[src/rtl/float_divider_bf16.sv]
// rtl/float_divider_bf16.sv - sequential bfloat16 divider (restoring mantissa division, RNE rounding)
module float_divider_bf16 #(
    parameter int BIAS  = 127,
    parameter int QBITS = 11
) (
    input  logic        clock,
    input  logic        reset,
    input  logic        start,
    input  logic [15:0] a,
    input  logic [15:0] b,
    output logic        busy,
    output logic [15:0] y,
    output logic        is_output_valid,
    output logic        div_by_zero
);
    typedef enum logic [1:0] {IDLE, DIV, NORM, ROUND} state_t;

    state_t state, state_next;

    logic              sign;
    logic signed [9:0] exp_t;
    logic        [9:0] rem;
    logic        [8:0] div;
    logic  [QBITS-1:0] q;
    logic        [3:0] cnt;
    logic        [6:0] man;
    logic              g;
    logic              s;

    logic a_nan, a_inf, a_zero, b_nan, b_inf, b_zero, special, res_sign;
    logic [15:0] spec_y;
    logic        spec_dz;

    assign a_nan    = (&a[14:7]) & (|a[6:0]);
    assign a_inf    = (&a[14:7]) & ~(|a[6:0]);
    assign a_zero   = ~(|a[14:7]);
    assign b_nan    = (&b[14:7]) & (|b[6:0]);
    assign b_inf    = (&b[14:7]) & ~(|b[6:0]);
    assign b_zero   = ~(|b[14:7]);
    assign special  = (&a[14:7]) | (&b[14:7]) | a_zero | b_zero;
    assign res_sign = a[15] ^ b[15];

    always_comb begin
        spec_y  = {res_sign, 15'h0};
        spec_dz = 1'b0;
        if (a_nan | b_nan | (a_zero & b_zero) | (a_inf & b_inf)) begin
            spec_y = 16'h7FC0;
        end else if (b_zero) begin
            spec_y  = {res_sign, 8'hFF, 7'h0};
            spec_dz = ~a_inf;
        end else if (a_inf) begin
            spec_y = {res_sign, 8'hFF, 7'h0};
        end
    end

    // One restoring-division step; rem stays below 2*div so 10 bits suffice.
    logic       ge;
    logic [9:0] rem_next;
    assign ge       = rem >= {1'b0, div};
    assign rem_next = ge ? ((rem - {1'b0, div}) << 1) : (rem << 1);

    logic              round_up, carry;
    logic        [6:0] man_r;
    logic signed [9:0] exp_r;
    assign round_up      = g & (s | man[0]);
    assign {carry, man_r} = {1'b0, man} + {7'h0, round_up};
    assign exp_r         = exp_t + $signed({9'h0, carry});

    assign busy = (state != IDLE);

    always_ff @(posedge clock or posedge reset) begin
        if (reset) state <= IDLE;
        else       state <= state_next;
    end

    always_comb begin
        state_next = state;
        case (state)
            IDLE:    if (start && !special) state_next = DIV;
            DIV:     if (cnt == 4'(QBITS - 1)) state_next = NORM;
            NORM:    state_next = ROUND;
            ROUND:   state_next = IDLE;
            default: state_next = IDLE;
        endcase
    end

    always_ff @(posedge clock or posedge reset) begin
        if (reset) begin
            y               <= 16'h0;
            is_output_valid <= 1'b0;
            div_by_zero     <= 1'b0;
            sign            <= 1'b0;
            exp_t           <= 10'sd0;
            rem             <= 10'h0;
            div             <= 9'h0;
            q               <= '0;
            cnt             <= 4'h0;
            man             <= 7'h0;
            g               <= 1'b0;
            s               <= 1'b0;
        end else begin
            is_output_valid <= 1'b0;
            case (state)
                IDLE: if (start) begin
                    if (special) begin
                        y               <= spec_y;
                        div_by_zero     <= spec_dz;
                        is_output_valid <= 1'b1;
                    end else begin
                        sign  <= res_sign;
                        exp_t <= {2'b0, a[14:7]} - {2'b0, b[14:7]} + 10'(BIAS);
                        rem   <= {2'b01, a[6:0]};
                        div   <= {2'b01, b[6:0]};
                        cnt   <= 4'h0;
                    end
                end
                DIV: begin
                    rem <= rem_next;
                    q   <= {q[QBITS-2:0], ge};
                    cnt <= cnt + 4'h1;
                end
                NORM: begin
                    // Quotient ratio is in (0.5,2): either the integer bit is set or the next one is.
                    if (q[10]) begin
                        man <= q[9:3];
                        g   <= q[2];
                        s   <= (|q[1:0]) | (|rem);
                    end else begin
                        exp_t <= exp_t - 10'sd1;
                        man   <= q[8:2];
                        g     <= q[1];
                        s     <= q[0] | (|rem);
                    end
                end
                ROUND: begin
                    if (exp_r >= 10'sd255)   y <= {sign, 8'hFF, 7'h0};
                    else if (exp_r <= 10'sd0) y <= {sign, 15'h0};
                    else                     y <= {sign, exp_r[7:0], man_r};
                    div_by_zero     <= 1'b0;
                    is_output_valid <= 1'b1;
                end
                default: ;
            endcase
        end
    end
endmodule

[config.mk]
export PLATFORM = ihp-sg13g2
export DESIGN_NAME = float_divider_bf16
export DESIGN_NICKNAME = d
export VERILOG_FILES = /design/src/rtl/float_divider_bf16.sv
export SDC_FILE = /design/constraint.sdc
export NUM_CORES = 1
export LEC_CHECK = 0
export ABC_AREA = 0
export BUFFER_PORTS_ARGS = -buffer_cell sg13g2_buf_2
export CORE_UTILIZATION = 55
export CTS_CLUSTER_SIZE = 6
export DETAILED_ROUTE_END_ITERATION = 8
export GPL_TIMING_DRIVEN = 0
export PLACE_DENSITY_LB_ADDON = 0.1
export SLEW_MARGIN = 10
export SYNTH_ARGS = -nofsm -noshare
export SYNTH_HDL_FRONTEND = slang
export SYNTH_SLANG_ARGS = --single-unit
[constraint.sdc]
create_clock -name clock -period 2.3 [get_ports clock]
set_clock_uncertainty 0.15 [all_clocks]
set_input_delay 0.345 -clock clock [delete_from_list [all_inputs] [get_ports clock]]
set_output_delay 0.345 -clock clock [all_outputs]
set_load 0.005 [all_outputs]
; After elaboration in Yosys (flattened, before gate mapping)
; Cells that the tools add are included.
[op_classes]
n_addsub = 7
multipliers = 0
div_mod_pow = 0
order_cmp = 3
eq_ne = 10
shift = 0
n_mux = 33
n_bitwise = 23
reduce_logical = 20
[ops]
columns = op, count
row1 = 10-bit two-way mux, 6
row2 = 15-bit two-way mux, 4
row3 = 16-bit two-way mux, 3
row4 = 10-bit one-hot mux with 2 select lines, 2
row5 = 16-bit one-hot mux with 2 select lines, 1
row6 = 8-bit AND reduction, 2
row7 = 8-bit OR reduction, 2
row8 = 7-bit OR reduction, 2
row9 = 2-bit inequality test (second input constant), 6
row10 = 10-bit by 2-bit adder with 10-bit output, 1
row11 = 9-bit by 8-bit adder with 10-bit output (second input constant), 1
row12 = 10-bit by 8-bit >= comparator with 1-bit output, 1
row13 = 10-bit by 9-bit >= comparator with 1-bit output (second input constant), 1
row14 = 10-bit by 1-bit less-or-equal comparator with 1-bit output (second input constant), 1
row15 = 10-bit OR reduction, 1
row16 = 10-bit by 2-bit subtractor with 10-bit output (second input constant), 1
row17 = 1-bit bitwise OR, 9
row18 = 3-bit AND reduction, 3
row19 = 8-bit by 8-bit subtractor with 9-bit output, 1
row20 = 9-bit by 8-bit subtractor with 9-bit output, 1
row21 = 7-bit by 1-bit adder with 8-bit output, 1
row22 = 1-bit two-way mux, 8
row23 = 4-bit two-way mux, 2
row24 = 2-bit one-hot mux with 4 select lines, 1
row25 = 18 further kinds, 35
[totals]
reg_bits = 73
latchBits = 0
mem_bits_rw = 0
romBits = 0
in_bits = 35
elab_cells = 109
mem_count = 0

; Depth between registers and ports, before layout
; Gate-level depths: netlist of run 1.
[logic_depth]
word_depth = 9
mapped_depth = 11
ltp_nobuf = 8

; Worst setup path before layout of run 1
; No wires, ideal clock.
[synth_path]
path_kind = reg2reg
from = reg man[0]
to = reg y[0]
arrival_time_ns = 1.484
required_time_ns = 2.029
setup_slack_ns = 0.544
path_stages_with_launch = 11
period_less_slack_ns = 1.756
path_cell_list = dfrbpq_1 -> and4_1 -> buf_8 -> nand4_1 -> nor4_2 -> and4_1 -> nand3b_1 -> buf_4 -> nand2b_2 -> buf_8 -> o21ai_1
[synth_between]
elab_chain_cells = 8
word_cells_on_any_way = 9
cone_classes = 2 x add/sub / 2 x order compare / 3 x mux / 2 x bitwise
[synth_lines]
columns = item, line
row1 = from (decl), 26  ; logic [6:0] man;
row2 = from (signal assigned), 125  ; man <= q[9:3];
row3 = from (signal assigned), 130  ; man <= q[8:2];
row4 = 1-bit bitwise OR, 65  ; assign round_up = g & (s | man[0]);
row5 = 1-bit bitwise AND, 65
row6 = 7-bit by 1-bit adder with 8-bit output *, 66  ; assign {carry, man_r} = {1'b0, man} + {7'h0, round_up};
row7 = 10-bit by 2-bit adder with 10-bit output, 67  ; assign exp_r = exp_t + $signed({9'h0, carry});
row8 = 10-bit by 1-bit less-or-equal comparator with 1-bit output, 137  ; else if (exp_r <= 10'sd0) y <= {sign, 15'h0};
row9 = 15-bit two-way mux, 137
row10 = 15-bit two-way mux *, 136  ; if (exp_r >= 10'sd255) y <= {sign, 8'hFF, 7'h0};
row11 = 16-bit one-hot mux with 2 select lines *, 103  ; case (state)
row12 = to (signal assigned), 136
row13 = to (signal assigned), 137
row14 = to (signal assigned), 138  ; else y <= {sign, exp_r[7:0], man_r};
row15 = to (decl), 12  ; output logic [15:0] y,
; Mark *: on every way between the ends. The rest lies on a longest branch, timed or not.
; A chain may end at the register's enable or synchronous reset.

; Worst setup path in the final report of run 1
[layout_path]
from = reg rem[1]
to = reg rem[3]
[layout_between]
elab_chain_cells = 3
word_cells_on_any_way = 4
cone_classes = 1 x add/sub / 1 x order compare / 2 x mux
[layout_lines]
columns = item, line
row1 = from (decl), 22  ; logic [9:0] rem;
row2 = from (signal assigned), 112  ; rem <= {2'b01, a[6:0]};
row3 = from (signal assigned), 118  ; rem <= rem_next;
row4 = 9-bit by 8-bit subtractor with 9-bit output / 10-bit by 8-bit >= comparator with 1-bit output (equally long branches), "60, 59"
row5 = 10-bit two-way mux *, 60  ; assign rem_next = ge ? ((rem - {1'b0, div}) << 1) : (rem << 1);
row6 = 10-bit one-hot mux with 2 select lines *, 103
; Marks and branches as above.

==> results.json, run 1 <==
{
  "start_util": 0.5579,
  "stdcell_count": 695,
  "synth_area_per_cell_um2": 14.71,
  "taps": 0,
  "netlist.area_leader.share": 0.4086,
  "reg2regPathDepth": 12,
  "violations": "max-fanout violations",
  "crit_path_start_kind": "register",
  "grt.total_usage": 0.09219,
  "drive_gt1_frac": 0.1165,
  "max_freq_mhz": 502.0,
  "rows": 33,
  "dr.pass1.iters": 4,
  "cts_resized": 0,
  "synthTopCellsByArea": "dfrbpq_1 41%, mux2_1 5.4%, o21ai_1 5.3%",
  "clk_latency_ps": 330,
  "worst_r2r_endpoint": "rem[3]$_DFFE_PP0P_",
  "synth_cell_types": 33,
  "portBuffers": 48,
  "wl_metal2_mm": 8.395,
  "setup_viol": 0,
  "die_y_um": 161.2,
  "nFillCells": 840,
  "cts_made_buffers": 17,
  "utilization": 0.6261,
  "powerDensity_nw_per_um2": 569.2,
  "final_common_cell": "dfrbpq_1",
  "status": "finished with violations",
  "hp-start": "b[5]",
  "htreeDepth": 4,
  "viasPerCell": 6.455,
  "hold_violations": 0,
  "period_needed_ps": 1992,
  "slew_violations": 0,
  "tns_ps": 0,
  "hold_slack_ps": 26.00,
  "syn_nets": 630,
  "min_period_over_period": 0.8661,
  "dp_cells": 671,
  "dr_wl_metal3_mm": 8.027,
  "grt_overflow_total": 0,
  "p_leak_nw": 416.8,
  "cts_tree": "done",
  "ctsHoldBuffers": 0,
  "nNetsFinal": 725,
  "min_to": "div[5]$_DFFE_PP0P_",
  "clockRootBuffer": "buf_4",
  "syn_area_um2": 8753,
  "r2r_start": "rem[1]$_DFFE_PP0P_",
  "arrival_ps": 2050,
  "crit_type": "reg2reg",
  "grt_max_degree": 17,
  "maxSlewHeadroom": 0.8566,
  "clkTransAtPathRegs_ps": 40,
  "core_um2": 15690,
  "die_w_um": 161.2,
  "layout_common_cells": "73 x dfrbpq_1, 63 x buf_1, 55 x nand2_1",
  "worst_hold_path.num_cells": 3,
  "grt_pass1_wl_mm": 28.09,
  "synth_warnings": 1,
  "antenna_found_initial": 0,
  "wire_per_inst_um": 24.38,
  "worstPathRequired_ps": 2360,
  "metal4_length_um": 502,
  "drt_iter0_drc": 264,
  "setup.worst_path.end_class": "register",
  "hp-class": "in2reg",
  "peakVddDrop_mv": 7.798,
  "drt-total-wl_mm": 16.94,
  "final_antenna_net_count": 0,
  "cts_setup_buffers": 0,
  "grt_pass1_vias": 4504,
  "yosys.area.top_type": "dfrbpq_1",
  "reg2reg_setup_slack_ps": 310,
  "cts_max_path_buffers": 2,
  "top_level_ports": 54,
  "syn_inst": 595,
  "synthToLayoutAreaGrowth_pct": 12.21,
  "vias": 4486,
  "drv_fanout": 1,
  "clock_sinks": 73,
  "worst_pin_slew_ps": 359.5,
  "cap_viol_max_count": 0,
  "post-dp-hpwl_mm": 13.38,
  "ys_ff_latch": 73,
  "gp_congestion": 0.5401,
  "diodes": 0,
  "drc": 0,
  "yosysSeqAreaShare": 0.4086,
  "cp_max_fo": 8,
  "rsz0062_at_grt": "no",
  "total_power_mw": 5.590,
  "dieArea_um2": 25970
}
cells in the mapped netlist:
master and number:
dfrbpq_1 73, nand2_1 55, o21ai_1 51, nor2_1 45, a21oi_1 39, buf_1 35, inv_1 32, mux2_1 26
a22oi_1 25, nor3_1 23, xnor2_1 23, nand3_1 22, nor2b_1 20, nand2b_1 19, nand4_1 14, nor4_1 12
a221oi_1 11, xor2_1 11, a21o_1 10, and4_1 8, and2_1 6, nand3b_1 6, or2_1 6, buf_2 5
and3_1 3, nor4_2 3, or3_1 3, buf_4 2, buf_8 2, nor3_2 2, nand2b_2 1, nor2_2 1
or4_1 1
worst max path at each step:
stage	slack, ps	cells after the start	startpoint	endpoint
global route	120	12	rem[1]$_DFFE_PP0P_	rem[3]$_DFFE_PP0P_
detailed placement	240	10	b[13]	rem[4]$_DFFE_PP0P_
CTS	300	10	man[0]$_DFFE_PP0P_	y[6]$_DFFE_PP0P_
global placement	-210	2	reset	cnt[0]$_DFFE_PP0P_
floorplan	330	1	reset	cnt[0]$_DFFE_PP0P_
finish	310	12	rem[1]$_DFFE_PP0P_	rem[3]$_DFFE_PP0P_
cell type report:
class	instances	area (um^2)	area share
plain buffers	44	375.6	0.03824
clock buffers	17	391.9	0.03990
clock inverters	7	38.10	0.003880
inverters	32	174.2	0.01774
multi-input cells	446	4627	0.4711
flip-flops and latches	73	3576	0.3641
repair buffers	76	638.7	0.06503
sequential cells by signal, summed over array words and instances, names as in the netlist:
signal	count
div	8
rem	10
cnt	4
sign	1
s	1
state	2
man	7
y	16
is_output_valid	1
div_by_zero	1
q	11
exp_t	10
g	1
worst max-delay path, cell delays in order, from the launching register on:
cell and delay (ps):
dfrbpq_1 170, buf_2 120, nor2b_1 140, a21o_1 100, a221oi_1 70, buf_2 130, o21ai_1 110, nand3_1 150
o21ai_1 120, buf_2 110, buf_1 190, mux2_1 200, nand3b_1 100
report_power, final:
group          internal (mW)  switching (mW)  total, mW
registers               2.47           0.243       2.71
logic                  0.945            1.04       1.98
clock network          0.533           0.358      0.892
total                   3.95            1.64       5.59
cells by family (layout without fill, tap and decap cells):
group	after synthesis	in the layout	synth area share
multiplexers	26	26	0.05390
buffers and inverters	76	176	0.06282
AO/OA/AOI/OAI	136	136	0.1570
AND/OR/NAND/NOR	250	250	0.2612
flip-flops	73	73	0.4086
XOR/XNOR	34	34	0.05639
per-stage QoR:
stage               worst slack [ps]  instance area, um^2
floorplan                      326.0                 8753
detailed placement             236.7                 9391
global placement              -205.4                 9188
CTS                            299.6                 9821
global route                   120.9                 9821
finish                         308.0                 9821
layer usage:
metal | share of wire | vias to the layer above | track usage
Metal1 | - | 2339 | -
Metal2 | 0.50 | 2039 | 0.2274
Metal3 | 0.47 | 105 | 0.1488
Metal4 | 0.030 | 3 | 0.001573
Metal5 | 0.0010 | - | 0
No activity file was read; power rests on OpenSTA's default activity.
==> inputs of run 2 (changes only) <==
--- a/config.mk
+++ b/config.mk
@@ -11,6 +11,7 @@
 export CTS_CLUSTER_SIZE = 6
 export DETAILED_ROUTE_END_ITERATION = 8
 export GPL_TIMING_DRIVEN = 0
+export MAX_ROUTING_LAYER = Metal4
 export PLACE_DENSITY_LB_ADDON = 0.1
 export SLEW_MARGIN = 10
 export SYNTH_ARGS = -nofsm -noshare
==> results.json, run 2 (synthesis gave the netlist of run 1 again) <==
{
  "status": "finished with violations",
  "violations": "max-fanout violations",
  "grt_overflow_total": 0,
  "core_um2": 15690,
  "grt_max_degree": 17,
  "worst_pin_slew_ps": 358.3,
  "viasPerCell": 6.463,
  "reg.largest.list": "y: 16 flops, q: 11 flops",
  "drt_iter0_drc": 275,
  "wire_per_inst_um": 24.39,
  "top_level_ports": 54,
  "cap_viol_max_count": 0,
  "period_needed_ps": 1992,
  "peakVddDrop_mv": 7.805,
  "grt.total_usage": 0.1281,
  "max_freq_mhz": 501.9,
  "reg2regPathDepth": 10,
  "gp_congestion": 0.6736,
  "slew_violations": 0,
  "cp_max_fo": 7,
  "cts_resized": 0,
  "drt-total-wl_mm": 16.95,
  "portBuffers": 48,
  "crit_type": "reg2reg",
  "clock_sinks": 73,
  "maxSlewHeadroom": 0.8571,
  "drive_gt1_frac": 0.1165,
  "grt_pass1_vias": 4537,
  "nNetsFinal": 725,
  "drv_fanout": 1,
  "dr.pass1.iters": 4,
  "layout_common_cells": "73 x dfrbpq_1, 63 x buf_1, 55 x nand2_1",
  "vias": 4492,
  "clk_latency_ps": 330,
  "hp-class": "in2reg",
  "post-dp-hpwl_mm": 13.38,
  "ctsHoldBuffers": 0,
  "setup_viol": 0,
  "min_period_over_period": 0.8663,
  "die_w_um": 161.2,
  "diodes": 0,
  "pre_cts_ws_ps": 236.7,
  "regMostFlops": "y",
  "final_antenna_net_count": 0,
  "rows": 33,
  "worst_hold_path.num_cells": 3,
  "worstPathRequired_ps": 2360,
  "crit_path_start_kind": "register",
  "cts_max_path_buffers": 2,
  "start_util": 0.5579,
  "largest_reg_flops": 16,
  "dieArea_um2": 25970,
  "die_y_um": 161.2,
  "setup.worst_path.end_class": "register",
  "hold_violations": 0,
  "final_common_cell": "dfrbpq_1",
  "cts_tree": "done",
  "fin_ws_ps": 307.5,
  "cts_setup_buffers": 0,
  "p_leak_nw": 416.8,
  "grt_pass1_wl_mm": 28.14,
  "cts_made_buffers": 17,
  "total_power_mw": 5.582,
  "drc": 0,
  "clockRootBuffer": "buf_4",
  "clkTransAtPathRegs_ps": 40,
  "arrival_ps": 2050,
  "synthToLayoutAreaGrowth_pct": 12.21,
  "taps": 0,
  "powerDensity_nw_per_um2": 568.4,
  "hold_slack_ps": 26.42,
  "antenna_found_initial": 0,
  "nFillCells": 840,
  "htreeDepth": 4,
  "rsz0062_at_grt": "no"
}
run 2: cell counts in the layout (fill, tap and decap cells not counted):
No cell type changed its count.
run 2: per-layer routing:
metal,up-vias,wire (um),track usage
Metal1,2338,-,-
Metal2,2049,8337,0.2267
Metal3,105,8061,0.1492
Metal4,0,555,0.001748
Metal5,-,0,-
run 2: per-stage QoR:
stage | std cells | cell area [um^2] | setup TNS, ps | utilization
CTS | 695 | 9821 | 0 | 0.6261
floorplan | 595 | 8753 | 0 | -
detailed placement | 671 | 9391 | 0 | 0.5987
finish | 695 | 9821 | 0 | 0.6261
global placement | 643 | 9188 | -13830 | 0.5857
global route | 695 | 9821 | 0 | 0.6261
run 2: where the power goes:
part | total [mW] | internal (mW) | switching [mW]
logic | 1.98 | 0.945 | 1.03
registers | 2.72 | 2.47 | 0.243
clock network | 0.888 | 0.533 | 0.355
total | 5.58 | 3.95 | 1.63
run 2: final timing paths:
path                                     from                  to  slack, ps
max reg2reg                man[0]$_DFFE_PP0P_    y[6]$_DFFE_PP0P_        310
max in group asynchronous               reset  man[4]$_DFFE_PP0P_       1140
max                        man[0]$_DFFE_PP0P_    y[6]$_DFFE_PP0P_        310
min reg2reg                  y[3]$_DFFE_PP0P_    y[3]$_DFFE_PP0P_        130
min                                      b[5]  div[5]$_DFFE_PP0P_         30
min in group asynchronous               reset    y[8]$_DFFE_PP0P_        270
run 2: cell type report:
| cell class | instances | area (um^2) | share of cell area |
|---|---|---|---|
| Timing Repair Buffer | 76 | 638.7 | 0.06503 |
| Buffer | 44 | 375.6 | 0.03824 |
| Multi-Input combinational cell | 446 | 4627 | 0.4711 |
| Clock buffer | 17 | 391.9 | 0.03990 |
| Inverter | 32 | 174.2 | 0.01774 |
| Clock inverter | 7 | 38.10 | 0.003880 |
| Sequential cell | 73 | 3576 | 0.3641 |
run 2: critical path, stage by stage (launching register included):
cell and delay (ps):
dfrbpq_1 230, and4_1 190, buf_8 80, nand4_1 310, nor4_2 260, and4_1 230, nand3b_1 90, buf_4 100
nand2b_2 90, buf_8 80, o21ai_1 60
==> inputs of run 3 (changes only) <==
--- a/config.mk
+++ b/config.mk
@@ -8,6 +8,7 @@
 export ABC_AREA = 0
 export BUFFER_PORTS_ARGS = -buffer_cell sg13g2_buf_2
 export CORE_UTILIZATION = 55
+export CTS_BUF_LIST = sg13g2_buf_8
 export CTS_CLUSTER_SIZE = 6
 export DETAILED_ROUTE_END_ITERATION = 8
 export GPL_TIMING_DRIVEN = 0
==> results.json, run 3 (synthesis gave the netlist of run 1 again) <==
{
  "max_stage_delay_ps": 310,
  "clockRootBuffer": "buf_8",
  "critPathLaunch": "man[0]$_DFFE_PP0P_",
  "cp_max_fo": 7,
  "arrival_ps": 1940,
  "worst_pin_slew_ps": 356.3,
  "core_um2": 15690,
  "min_period_over_period": 0.8658,
  "crit_path_start_kind": "register",
  "cts_tree": "done",
  "final_common_cell": "dfrbpq_1",
  "hold_violations": 0,
  "drt_iter0_drc": 275,
  "hold_slack_ps": 130.6,
  "p_comb_frac": 0.353,
  "regMostFlops": "y",
  "vias": 4500,
  "viasPerCell": 6.475,
  "hp-class": "reg2reg",
  "p_leak_nw": 416.8,
  "grt_overflow_total": 0,
  "crit_type": "reg2reg",
  "dr.pass1.iters": 4,
  "reg2reg_setup_slack_ps": 310,
  "pre_cts_ws_ps": 236.7,
  "path_buf_inv": 3,
  "cts_resized": 0,
  "clk_latency_ps": 220,
  "drive_gt1_frac": 0.1165,
  "status": "finished with violations",
  "stdcell_count": 695,
  "grt.total_usage": 0.1281,
  "ctsHoldBuffers": 0,
  "rsz0062_at_grt": "no",
  "cts_made_buffers": 17,
  "antenna_found_initial": 0,
  "htreeDepth": 4,
  "dp_cells": 671,
  "drc": 0,
  "setup_viol": 0,
  "taps": 0,
  "max_freq_mhz": 502.2,
  "p_seq_frac": 0.485,
  "seq_area_um2": 3576,
  "multi_input_area_um2": 4627,
  "r2r_start": "man[0]$_DFFE_PP0P_",
  "cts_max_path_buffers": 2,
  "worst_r2r_endpoint": "y[6]$_DFFE_PP0P_",
  "nNetsFinal": 725,
  "dpl_cell_area_um2": 9391,
  "die_y_um": 161.2,
  "reg2regPathDepth": 10,
  "reg.largest.list": "y: 16 flops, q: 11 flops",
  "switchingPower_mw": 1.633,
  "clkPwrFrac": 0.161,
  "p_int_mw": 3.965,
  "critical_path.cell_chain": "and4_1 > buf_8 > nand4_1 > nor4_2 > and4_1 > nand3b_1 > buf_4 > nand2b_2 > buf_8 > o21ai_1",
  "p_sw_frac": 0.2917,
  "path_depth": 10,
  "clock_sinks": 73,
  "grt_pass1_vias": 4537,
  "powerDensity_nw_per_um2": 569.5,
  "die_w_um": 161.2,
  "peakVddDrop_mv": 7.801,
  "drt-total-wl_mm": 16.96,
  "crit_path_end": "y[6]$_DFFE_PP0P_",
  "final_antenna_net_count": 0,
  "grt_max_degree": 17,
  "cpMaxStageDelayCell": "nand4_1",
  "start_util": 0.5579,
  "clkTransAtPathRegs_ps": 30,
  "maxSlewHeadroom": 0.8579,
  "cts_setup_buffers": 0,
  "portBuffers": 48,
  "crit_family": "simple AND/OR/NAND/NOR gates",
  "setup.worst_path.end_class": "register",
  "fin_ws_ps": 308.6,
  "period_needed_ps": 1991,
  "cap_viol_max_count": 0,
  "utilization": 0.6266,
  "rows": 33,
  "top_level_ports": 54,
  "synthToLayoutAreaGrowth_pct": 12.31,
  "largest_reg_flops": 16,
  "wire_per_inst_um": 24.40,
  "post-dp-hpwl_mm": 13.38,
  "slew_violations": 0,
  "worstPathRequired_ps": 2250,
  "grt_pass1_wl_mm": 28.14,
  "nFillCells": 838,
  "diodes": 0,
  "drv_fanout": 1,
  "hp-start": "y[3]$_DFFE_PP0P_",
  "gp_congestion": 0.6736,
  "violations": "max-fanout violations",
  "layout_common_cells": "73 x dfrbpq_1, 63 x buf_1, 55 x nand2_1",
  "design_area_um2": 9830,
  "dieArea_um2": 25970
}
## run 3: through the flow
stage	power, mW	TNS [ps]
2_1_floorplan	4.164	0
3_3_place_gp	4.576	-13830
3_5_place_dp	4.697	0
4_1_cts	5.609	0
5_1_grt	5.961	0
6_report	5.599	0
## run 3: final cells by class
class                   instances  share of cell area
clock buffers                  17             0.04079
multi-input cells             446              0.4707
plain buffers                  44             0.03821
repair buffers                 76             0.06497
flip-flops and latches         73              0.3638
clock inverters                 7            0.003876
inverters                      32             0.01772
## run 3: power groups by stage
stage | Combinational [mW] | Clock (mW) | Sequential, mW
6_report | 1.98 | 0.902 | 2.72
5_1_grt | 2.22 | 0.968 | 2.77
4_1_cts | 1.97 | 0.918 | 2.72
3_5_place_dp | 1.96 | 0 | 2.74
3_3_place_gp | 1.85 | 0 | 2.73
2_1_floorplan | 1.49 | 0 | 2.67
## run 3: worst reg2reg max path, delay by kind of cell (launching register included)
| family | cells | stage delay [ps] |
|---|---|---|
| and+or+nand+nor | 6 | 1170 |
| buffers and inverters | 3 | 270 |
| DFF | 1 | 230 |
| AOI/OAI and AO/OA | 1 | 60 |
## run 3: metal layers
layer   global-route usage  routed length (um)
Metal4            0.001748                 569
Metal2              0.2267                8319
Metal3              0.1492                8067
Metal5                   -                   0
## run 3: how the worst min path moves through the flow
stage          cells after the start            endpoint
5_1_grt                            3  div[5]$_DFFE_PP0P_
6_report                           2    y[3]$_DFFE_PP0P_
2_1_floorplan                      2    y[0]$_DFFE_PP0P_
3_5_place_dp                       2    y[3]$_DFFE_PP0P_
4_1_cts                            3  div[5]$_DFFE_PP0P_
3_3_place_gp                       2    y[3]$_DFFE_PP0P_
